File: src/rtl/simple_sched_pkg.sv
// Shared types and the round-robin pick helper for the simple_sched datapath scheduler.
package simple_sched_pkg;

  typedef enum logic [1:0] {StIdle, StFlush, StIssue} state_t;

  localparam int unsigned MAX_N_REQ = 8;
  localparam int unsigned IDX_W     = $clog2(MAX_N_REQ);

  // First set bit of valid strictly after last, wrapping. Unused high requesters must be zero,
  // which makes the mod-8 walk equivalent to a mod-N_REQ walk.
  function automatic logic [IDX_W-1:0] next_rr(input logic [MAX_N_REQ-1:0] valid,
                                               input logic [IDX_W-1:0]     last);
    logic [IDX_W-1:0] pick;
    logic [IDX_W-1:0] idx;
    logic             found;
    pick  = last;
    found = 1'b0;
    for (int unsigned i = 1; i <= MAX_N_REQ; i++) begin
      idx = last + IDX_W'(i);
      if (!found && valid[idx]) begin
        pick  = idx;
        found = 1'b1;
      end
    end
    return pick;
  endfunction

endpackage

File: src/rtl/rr_arbiter.sv
// Combinational round-robin pick: first valid requester after the last grant.
module rr_arbiter
  import simple_sched_pkg::*;
#(
  parameter int unsigned N_REQ = 2,
  parameter int unsigned ID_W  = $clog2(N_REQ)
) (
  input  logic [N_REQ-1:0] req_valid,
  input  logic [ID_W-1:0]  last,
  output logic             any,
  output logic [ID_W-1:0]  grant_idx
);

  logic [MAX_N_REQ-1:0] valid_pad;
  logic [IDX_W-1:0]     pick;

  always_comb begin
    valid_pad              = '0;
    valid_pad[N_REQ-1:0]   = req_valid;
    pick                   = next_rr(valid_pad, IDX_W'(last));
  end

  assign any       = |req_valid;
  assign grant_idx = ID_W'(pick);

endmodule

File: src/rtl/simple_sched.sv
// Round-robin burst scheduler in front of the single-bit NAND/NOR/negedge-flop datapath.
// Each grant starts with a flush cycle so the datapath flop begins every burst at zero.
module simple_sched
  import simple_sched_pkg::*;
#(
  parameter int unsigned N_REQ     = 2,
  parameter int unsigned MAX_BURST = 4,
  parameter int unsigned ID_W      = $clog2(N_REQ)
) (
  input  logic             tau2015_clk,
  input  logic             tau2015_rst,
  input  logic [N_REQ-1:0] req_valid,
  input  logic [N_REQ-1:0] req_a,
  input  logic [N_REQ-1:0] req_b,
  output logic [N_REQ-1:0] req_ready,
  output logic             resp_valid,
  output logic [ID_W-1:0]  resp_id,
  output logic             resp_data,
  output logic             dp_inp1,
  output logic             dp_inp2,
  input  logic             dp_out,
  output logic             busy
);

  localparam int unsigned         BEATS_W    = $clog2(MAX_BURST + 1);
  localparam logic [BEATS_W-1:0]  LAST_BEAT  = BEATS_W'(MAX_BURST - 1);
  localparam logic [ID_W-1:0]     LAST_RESET = ID_W'(N_REQ - 1);

  state_t             state_q, state_d;
  logic [ID_W-1:0]    last_q, last_d;
  logic [BEATS_W-1:0] beats_q, beats_d;
  logic               dp_inp1_q, dp_inp1_d;
  logic               dp_inp2_q, dp_inp2_d;
  logic               launch_valid_q;
  logic [ID_W-1:0]    launch_id_q;
  logic               resp_valid_q;
  logic [ID_W-1:0]    resp_id_q;
  logic               resp_data_q;
  logic               accept;
  logic               arb_any;
  logic [ID_W-1:0]    arb_idx;

  rr_arbiter #(
    .N_REQ (N_REQ),
    .ID_W  (ID_W)
  ) u_arb (
    .req_valid (req_valid),
    .last      (last_q),
    .any       (arb_any),
    .grant_idx (arb_idx)
  );

  // last_q doubles as the current grant once we leave IDLE.
  always_comb begin
    state_d   = state_q;
    last_d    = last_q;
    beats_d   = beats_q;
    req_ready = '0;
    accept    = 1'b0;
    dp_inp1_d = 1'b0;
    dp_inp2_d = 1'b0;
    case (state_q)
      StIdle: begin
        if (arb_any) begin
          last_d  = arb_idx;
          beats_d = '0;
          state_d = StFlush;
        end
      end
      StFlush: state_d = StIssue;
      StIssue: begin
        req_ready[last_q] = 1'b1;
        accept            = req_valid[last_q];
        if (accept) begin
          dp_inp1_d = req_a[last_q];
          dp_inp2_d = req_b[last_q];
          beats_d   = beats_q + 1'b1;
          if (beats_q == LAST_BEAT) state_d = StIdle;
        end else begin
          state_d = StIdle;
        end
      end
      default: state_d = StIdle;
    endcase
  end

  always_ff @(posedge tau2015_clk or posedge tau2015_rst) begin
    if (tau2015_rst) begin
      state_q        <= StIdle;
      last_q         <= LAST_RESET;
      beats_q        <= '0;
      dp_inp1_q      <= 1'b0;
      dp_inp2_q      <= 1'b0;
      launch_valid_q <= 1'b0;
      launch_id_q    <= '0;
      resp_valid_q   <= 1'b0;
      resp_id_q      <= '0;
      resp_data_q    <= 1'b0;
    end else begin
      state_q        <= state_d;
      last_q         <= last_d;
      beats_q        <= beats_d;
      dp_inp1_q      <= dp_inp1_d;
      dp_inp2_q      <= dp_inp2_d;
      launch_valid_q <= accept;
      launch_id_q    <= last_q;
      // dp_out already reflects the falling-edge capture of the launched beat here.
      resp_valid_q   <= launch_valid_q;
      if (launch_valid_q) begin
        resp_id_q   <= launch_id_q;
        resp_data_q <= dp_out;
      end
    end
  end

  assign dp_inp1    = dp_inp1_q;
  assign dp_inp2    = dp_inp2_q;
  assign resp_valid = resp_valid_q;
  assign resp_id    = resp_id_q;
  assign resp_data  = resp_data_q;
  assign busy       = (state_q != StIdle);

endmodule

File: config.mk
export PLATFORM = asap7
export DESIGN_NAME = simple_sched
export DESIGN_NICKNAME = d
export VERILOG_FILES = /design/src/rtl/simple_sched_pkg.sv /design/src/rtl/rr_arbiter.sv /design/src/rtl/simple_sched.sv
export SDC_FILE = /design/constraint.sdc
export NUM_CORES = 1
export LEC_CHECK = 0
export BUFFER_PORTS_ARGS = -buffer_cell BUFx4_ASAP7_75t_R
export CAP_MARGIN = 20
export CORE_MARGIN = 2
export CORE_UTILIZATION = 55
export CORNER = TC
export CTS_BUF_LIST = BUFx8_ASAP7_75t_R
export DETAILED_ROUTE_END_ITERATION = 7
export PLACE_DENSITY = 0.94
export SETUP_SLACK_MARGIN = 40.0
export SYNTH_ARGS = -nofsm -noshare
export SYNTH_HDL_FRONTEND = slang
export SYNTH_SLANG_ARGS = --single-unit
File: constraint.sdc
# times in ps, capacitances in fF
create_clock -name tau2015_clk -period 275 [get_ports tau2015_clk]
set_input_delay 55 -clock tau2015_clk [delete_from_list [all_inputs] [get_ports tau2015_clk]]
set_output_delay 55 -clock tau2015_clk [all_outputs]
set_load 2 [all_outputs]
# --- Word level (Yosys, flattened, before mapping) ---
# Index checks and enable logic that the tools add are counted.
word_totals:
  regBits: 13
  input_bits: 9
  output_inout_bits: 8
  word_cells: 108
op_classes:
  add_sub_neg: 8
  n_lt_le_gt_ge: 10
  eq_ne: 6
  n_mux: 50
  bitwise: 1
  n_reduce_logical: 23
ops:
  columns: ["cell", "count"]
  rows:
  - ["$mux 1", 34]
  - ["$lt 3x4->1 const B", 6]
  - ["$bmux 1 s3", 7]
  - ["$logic_and 1x1->1", 8]
  - ["$mux 2", 4]
  - ["$logic_not 1->1", 7]
  - ["$reduce_bool 7->1", 1]
  - ["$add 1x2->3 const B", 2]
  - ["$add 1x3->3 const B", 2]
  - ["$mux 3", 2]
  - ["$pmux 2 s3", 1]
  - ["$pmux 3 s2", 1]
  - ["$lt 1x4->1 const B", 1]
  - ["$lt 2x4->1 const B", 1]
  - ["$ne 2x2->1 const B", 2]
  - ["$reduce_and 4->1", 1]
  - ["$reduce_bool 2->1", 2]
  - ["$add 2x1->3 const B", 1]
  - ["$add 2x2->3 const B", 1]
  - ["$add 3x1->3 const B", 1]
  - ["$eq 3x2->1 const B", 1]
  - ["$ne 3x3->1 const B", 1]
  - ["$reduce_and 3->1", 1]
  - ["$add 1x1->2 const B", 1]
  - ["9 further kinds", 9]

# --- Depth between registers and ports, before layout ---
# Gate-level depths: netlist of run 1.
logic_depth:
  depth_word: 26
  ltp_mapped: 6
  depth_no_buf: 4

# --- Cells and area by module ---
# From an unflattened synthesis of run 1, not the netlist that was laid out.
unflattened:
  cells_unflattened: 66
  hier_area_um2: 9.477
by_module_without_submodules:
  columns: ["mod", "instances", "cells_each", "area_per_inst_um2", "seq_area_each_um2"]
  rows:
  - ["simple_sched", 1, 62, 9.127, 4.928]
  - ["rr_arbiter", 1, 4, 0.350, 0.000]

# --- Worst setup path after synthesis of run 1 ---
# OpenSTA, ideal clock, no wires.
synth_timing:
  path_kind: "register to register"
  start: "reg last_q"
  end: "reg beats_q[2]"
  setup_ps: 20.5
  arrival_time_ps: 188.1
  t_required_ps: 254.5
  path_slack_ps: 66.4
  stages_incl_launch_ff: 6
  path_buffers: 1
  synth_period_minus_slack_ps: 208.6
  path_cell_list: "DFFASRHQNx1 > BUFx6f > OA21x2 > OA221x2 > INVx1 > AO221x2"
synth_between:
  elab_chain_cells: 4
synth_rtl:
  columns: ["element", "line", "source"]
  rows:
  - ["from (decl)", "simple_sched.sv:30", "logic [ID_W-1:0] last_q, last_d;"]
  - ["from (signal assigned)", "simple_sched.sv:101", "last_q <= last_d;"]
  - ["$mux 1 (implied by the code) (2 in series)", "simple_sched.sv:73", "accept = req_valid[last_q];"]
  - ["$ne 2x2->1 (no line)", null, null]
  - ["$reduce_and 3->1 (no line)", null, null]
  - ["to (signal assigned)", "simple_sched.sv:102", "beats_q <= beats_d;"]
  - ["to (decl)", "simple_sched.sv:31", "logic [BEATS_W-1:0] beats_q, beats_d;"]
# Every way passes these cells. The select of a mux whose other input is x is not followed.
# A chain may end at the register's enable or synchronous reset.

# --- Final worst setup path of run 1 ---
layout_timing:
  start: "reg state_q[1]"
  end: "reg beats_q[2]"
layout_between:
  elab_chain_cells: 3
  elab_cells_between_ends: 7
  classes_between: "eq/ne: 3; mux: 1; reduce/logical: 3"
layout_rtl:
  columns: ["element", "line", "source"]
  rows:
  - ["from (decl)", "simple_sched.sv:29", "state_t state_q, state_d;"]
  - ["from (signal assigned)", "simple_sched.sv:89", "state_q <= StIdle;"]
  - ["from (signal assigned)", "simple_sched.sv:100", "state_q <= state_d;"]
  - ["$eq 2x2->1 / $logic_not 2->1 (equally long branches)", "simple_sched.sv:62", "case (state_q)"]
  - ["$ne 2x2->1 (no line) / $reduce_bool 2->1 (equally long branches)", null, null]
  - ["$reduce_and 3->1 (no line)", null, null]
# Several ways; a longest one is shown, not always the timed one.

==> reports/summary.txt, run 1 <==
Status -> completed
All-Layer GR Usage -> 0.0371
Worst-case vdd ir drop -> 6580 uV
Fin. max-slew vios -> 0
Reg area -> 4.93 um2
DP Worst Slack -> 44.5 ps
Hold path startpoint -> dp_out
Hold WC Path Type -> primary input to flip-flop
Final hold slack -> 41.0 ps
CTS Sinks -> 13
Starting Density -> 0.621
Post-layout util -> 0.889
Leak -> 10.4 nW
Slew of the pin with the lowest slew margin -> 110 ps
IO Port Bufs -> 16
Vias in the first global route -> 674
R2R Path End -> beats_q[2]
Count of cell types in the netlist -> 22
CP max stage delay -> 68 ps
Sink of the worst hold path -> resp_data
Share of layout cells above drive strength 1 -> 0.467
Post-placement cell area -> 12.1 um2
Nets -> 115
HPWL Detailed -> 130 um
Critical path peak fanout -> 5
# DRC -> 0
Vias/cell -> 5.29
Die area -> 67.0 um2
R2R Setup Slk -> 32 ps
Reg clk slew, reported paths -> 12 ps
R2r startpoint -> state_q[1]
Crit path DAT -> 268 ps
Fill cells -> 58
Clock Tree Buf Depth -> 2
TritonRoute pass-1 iters -> 2
Post-synth top area cell -> DFFASRHQNx1
Max Fclk -> 4120 MHz
WS Path Type -> flip-flop to flip-flop
FP Rows -> 14
Starting DRT DRC Count -> 59
Fin Setup TNS -> 0 ps
Fin. Hold Viols -> 0
Top cells by area in the synthesized netlist -> DFFASRHQNx1, INVx1, AND2x2
DRT Wirelength -> 199 um
RSZ-0062 raised after global routing -> true
Ports -> 17
CTS H-tree depth -> 1
Synth top area share -> 0.511
DR WL/cell -> 1.50 um
Worst path required time -> 300 ps
CP max stage cell -> DFFASRHQNx1
Antenna-violating nets left -> 0
Total Power -> 0.314 mW
Clock skew -> 1.37 ps
Setup ws final -> 32.2 ps
Max-cap violation count -> 0
Post-synthesis sequential area ratio -> 0.511
Final cycle utilization of the critical path -> 0.883
Vias -> 704
Core area -> 15.5 um2
Global-route wire length before repair -> 312 um
Worst rel slew slack -> 0.656
Die height -> 8.19 um
CP Cell Sequence -> BUFx3, BUFx6f, OR2x2, OA221x2, INVx1, AO221x2
Area growth, synth to finish -> 43.1%
Syn avg cell area -> 0.146 um2
Synthesized cell area -> 9.64 um2
Num CTS Buffers -> 3
Critical path capture point type -> flip-flop
Layout Cell Area excl Fill -> 13.8 um2
R2R depth -> 6
Area occupied by multi-input gates -> 3.47 um2
Grt ovf -> 0
Synth Instances -> 66
Placed cell count -> 118
CTS tree -> done
Final setup violation count -> 0
Chip width -> 8.19 um
Yosys warning total -> 1
Non-Filler Instances -> 133
GPL Wtd Cong -> 0.529
Pin count of the biggest net entering global routing -> 14
Root Buffer -> BUFx8
Power density over cell area -> 22800 nW/um2
Fin crit period -> 243 ps
Antenna Cells -> 0
Worst hold path depth -> 2
CP Launch Type -> flip-flop
Seq cells post-synth -> 13
Later-pin clock latency in the skew report -> 43 ps
[worst max-delay path: cells and delay by family, from the launching register on]
kind / cells / cell delay [ps]
AOI/OAI and AO/OA: 2 / 69
DFF: 1 / 68
buffers and inverters: 3 / 65
and+or+nand+nor: 1 / 22
[Yosys cell counts, drive strengths merged]
cell / instances
INV: 15
DFFASRHQN: 13
AND2: 7
AO21: 5
AND3: 4
BUF: 4
NAND2: 3
OR2: 3
OA21: 2
AND4: 1
AO221: 1
AO22: 1
AO32: 1
NOR2: 1
OA211: 1
OA221: 1
OAI21: 1
OAI22: 1
TIEHI: 1
[what timing repair did]
item / 4_1_cts / 5_1_grt
setup buffers: 8 / 3
endpoints found under the setup margin: 3 / 5
hold buffers: 0 / 0
pin swaps: 1 / 2
resized for setup: 6 / 1
[area by class of cell]
cell class,count,share of cell area
Inverter,15,0.0518
Sequential cell,13,0.357
Clock inverter,1,0.00317
Tie cell,13,0.0412
Multi-Input combinational cell,33,0.252
Clock buffer,3,0.0381
Tap cell,28,0.0592
Timing Repair Buffer,27,0.198
[metal layers]
layer / GRT usage / part of all wire / vias to the layer above / wire [um]
M7: 0 / 0 / - / 0
M6: 0 / 0 / 0 / 0
M5: 0.0245 / 0.065 / 0 / 13
M4: 0.0254 / 0.11 / 14 / 21
M3: 0.0664 / 0.46 / 41 / 92
M2: 0.0686 / 0.36 / 378 / 71
M1: - / - / 271 / -
[power breakdown]
| part | leakage (nW) | total [mW] | internal, mW | switching, mW |
|---|---|---|---|---|
| clock network | 0.742 | 0.0565 | 0.0376 | 0.0189 |
| registers | 2.06 | 0.0943 | 0.0768 | 0.0176 |
| logic | 7.64 | 0.163 | 0.0940 | 0.0693 |
[flip-flops by register name, summed over array words and instances, names as in the netlist]
register        count
last_q              1
resp_data           1
launch_valid_q      1
launch_id_q         1
state_q             2
resp_valid          1
beats_q             3
dp_inp2             1
dp_inp1             1
resp_id             1
[layout by cell type, fill, tap and decap left out, types with 2 or more instances in the layout]
cell type / instances
AND2x2: 6
AND3x1: 4
AO21x1: 5
BUFx3: 10
BUFx4: 13
BUFx4f: 2
BUFx6f: 2
BUFx8: 3
DFFASRHQNx1: 13
INVx1: 14
NAND2x1: 2
OA21x2: 2
OR2x2: 3
TIEHIx1: 13
[cell families (layout without fill, tap and decap cells)]
| kind of cell | count (synthesis) | in the layout | synth area share |
|---|---|---|---|
| flip-flops | 13 | 13 | 0.511 |
| AND/OR/NAND/NOR | 19 | 19 | 0.180 |
| AO/OA/AOI/OAI | 14 | 14 | 0.174 |
| buffers and inverters | 19 | 46 | 0.130 |
| other | 1 | 13 | 0.00454 |
[worst max-delay path by stage]
stage	startpoint	endpoint	slack, ps	depth (start not counted)
2_1_floorplan	last_q	beats_q[2]	66	5
3_3_place_gp	last_q	beats_q[2]	47	4
3_5_place_dp	last_q	beats_q[2]	45	4
4_1_cts	state_q[1]	beats_q[2]	35	6
5_1_grt	state_q[1]	beats_q[2]	30	6
6_report	state_q[1]	beats_q[2]	32	6
Power figures use the tool's default switching activity.
==> run 2: changes to the inputs <==
--- a/config.mk
+++ b/config.mk
@@ -7,12 +7,15 @@
 export LEC_CHECK = 0
 export BUFFER_PORTS_ARGS = -buffer_cell BUFx4_ASAP7_75t_R
 export CAP_MARGIN = 20
-export CORE_MARGIN = 2
-export CORE_UTILIZATION = 55
+export CELL_PAD_IN_SITES_DETAIL_PLACEMENT = 1
+export CELL_PAD_IN_SITES_GLOBAL_PLACEMENT = 2
+export CORE_MARGIN = 0.5
+export CORE_UTILIZATION = 36
 export CORNER = TC
 export CTS_BUF_LIST = BUFx8_ASAP7_75t_R
 export DETAILED_ROUTE_END_ITERATION = 7
-export PLACE_DENSITY = 0.94
+export PLACE_DENSITY = 0.93
+export RECOVER_POWER = 25
 export SETUP_SLACK_MARGIN = 40.0
 export SYNTH_ARGS = -nofsm -noshare
 export SYNTH_HDL_FRONTEND = slang
==> reports/summary.txt, run 2 (same netlist as run 1, synthesis figures left out) <==
Status -> completed
Final setup violation count -> 0 (unchanged)
IO Port Bufs -> 16 (unchanged)
Power share of the combinational group -> 0.516 (-0.004)
Placed cell count -> 129 (+9.3%)
Pint -> 0.202 mW (-3.2%)
Hold WC Path Type -> primary input to flip-flop
Layout Cell Area excl Fill -> 14.0 um2 (+1.3%)
GPL Wtd Cong -> 0.487 (-8.0%)
Ports -> 17 (unchanged)
Vias/cell -> 4.72 (-11%)
Commonest non-fill, non-tap cells in the layout -> INVx1, DFFASRHQNx1, TIEHIx1, BUFx4, BUFx3
Core area -> 26.3 um2 (+70%)
TritonRoute pass-1 iters -> 2 (unchanged)
Worst rel slew slack -> 0.814 (+0.158)
Starting Density -> 0.366 (-0.255)
HPWL Detailed -> 117 um (-9.7%)
Post-placement cell area -> 12.4 um2 (+3.1%)
DR WL/cell -> 1.16 um (-22%)
Vias in the first global route -> 710 (+5.3%)
Root Buffer -> BUFx8
FP Rows -> 19 (+5)
RSZ-0062 raised after global routing -> true
Hold Buf Count CTS -> 0 (unchanged)
Net Sw Frac -> 0.330 (-0.00654)
Crit path capture -> busy
Leak -> 10.3 nW (-1.2%)
R2r startpoint -> state_q[1]
CP Launch Type -> flip-flop
Clock skew -> 1.17 ps (-0.202 ps)
Fin. Hold Viols -> 0 (unchanged)
CTS tree -> done
Power density over cell area -> 21600 nW/um2 (-5.4%)
DRT Wirelength -> 165 um (-17%)
CTS H-tree depth -> 1 (unchanged)
Num CTS Buffers -> 3 (unchanged)
Top reg by flops -> beats_q
Reg clk slew, reported paths -> 12 ps (about the same)
All-Layer GR Usage -> 0.0617 (+0.0245)
Later-pin clock latency in the skew report -> 43 ps (about the same)
Clk pwr share -> 0.186 (+0.006)
Max-cap violation count -> 0 (unchanged)
Starting DRT DRC Count -> 17 (-71%)
Die height -> 6.17 um (-25%)
Non-Filler Instances -> 142 (+6.8%)
Reg power frac -> 0.298 (-0.002)
Final hold slack -> 41.1 ps (+0.117 ps)
Vias -> 670 (-4.8%)
Share of layout cells above drive strength 1 -> 0.452 (-0.0147)
Fin. max-slew vios -> 0 (unchanged)
Max reg flops -> 3 (unchanged)
Nets -> 114 (-0.87%)
Commonest non-fill, non-tap cell in the layout -> INVx1
Post-layout util -> 0.531 (-0.358)
Die area -> 38.1 um2 (-43%)
Critical path capture point type -> output port
Crit path DAT -> 184 ps (-84 ps)
Antenna Cells -> 0 (unchanged)
Critical Path Start -> state_q[1]
Biggest regs -> beats_q x3, state_q x2
Worst path required time -> 220 ps (-80 ps)
Chip width -> 6.17 um (-25%)
Slew of the pin with the lowest slew margin -> 59.5 ps (-50.7 ps)
Net Sw Power -> 0.0994 mW (-6.0%)
# DRC -> 0 (unchanged)
R2R depth -> 6 (unchanged)
Fin crit period -> 239 ps (-3.63 ps)
WS Path Type -> flip-flop to output port
Grt ovf -> 0 (unchanged)
Area growth, synth to finish -> 44.9%
R2R Path End -> beats_q[2]
Max Fclk -> 4180 MHz (+1.5%)
R2R Setup Slk -> 37 ps (+5 ps)
Global-route wire length before repair -> 279 um (-11%)
Fin Setup TNS -> 0 ps (unchanged)
Antenna-violating nets left -> 0 (unchanged)
Worst-case vdd ir drop -> 6390 uV (-2.9%)
CTS Sinks -> 13 (unchanged)
Final cycle utilization of the critical path -> 0.870 (-0.0132)
Pin count of the biggest net entering global routing -> 14 (unchanged)
Critical path peak fanout -> 5 (unchanged)
Clock Tree Buf Depth -> 2 (unchanged)
## run 2: cell count changes in the layout (fill, tap and decap cells not counted), sizes merged
cell and change:
BUF -1
## run 2: critical path, cell delays in order, from the launching register on
cell	delay [ps]
DFFASRHQNx1	67
BUFx3	31
NAND2x1	19
BUFx4f	24
## run 2: metrics by stage
| step | total power [mW] | worst slack [ps] |
|---|---|---|
| floorplan | 0.196 | 66.4 |
| global placement | 0.209 | 45.1 |
| detailed placement | 0.212 | 41.5 |
| CTS | 0.291 | 36.1 |
| global route | 0.313 | 30.8 |
| finish | 0.301 | 35.8 |
## run 2: power by group through the flow
stage	sequential, mW	clock (mW)	combinational (mW)
2_1_floorplan	0.0868	0	0.109
3_3_place_gp	0.102	0	0.107
3_5_place_dp	0.103	0	0.109
4_1_cts	0.0898	0.0567	0.144
5_1_grt	0.0909	0.0589	0.164
6_report	0.0897	0.0559	0.155
## run 2: how the worst min path moves through the flow
stage | cells past startpoint | slack, ps | startpoint | endpoint
final | 2 | 41 | dp_out | resp_data
after detailed placement | 1 | 61 | launch_valid_q | resp_valid
after global placement | 1 | 60 | launch_valid_q | resp_valid
after floorplan | 1 | 58 | launch_valid_q | resp_valid
after global routing | 2 | 41 | dp_out | resp_data
after CTS | 2 | 41 | dp_out | resp_data
## run 2: what timing repair did
item / in CTS / in global routing
gates resized for setup: 4 / 3
endpoints found under the setup margin: 3 / 5
gates cloned: 0 / 0
pin swaps: 0 / 3
setup buffers: 6 / 3
## run 2: metal layers
layer / wire (um) / part of all wire / up-vias / global-route usage
M7: 0 / 0 / - / 0
M6: 0 / 0 / 0 / 0
M5: 4 / 0.024 / 0 / 0.0302
M4: 14 / 0.085 / 8 / 0.0188
M3: 80 / 0.48 / 31 / 0.119
M2: 65 / 0.39 / 362 / 0.138
M1: - / - / 269 / -
## run 2: final cells by class
cell class	count	area [um2]
sequential	13	4.93
multi-input combinational	33	3.41
tie	13	0.569
tap	38	1.11
clock inverter	1	0.0437
inverter	15	0.729
timing repair buffer	26	2.65
fill	200	12.3
clock buffer	3	0.525
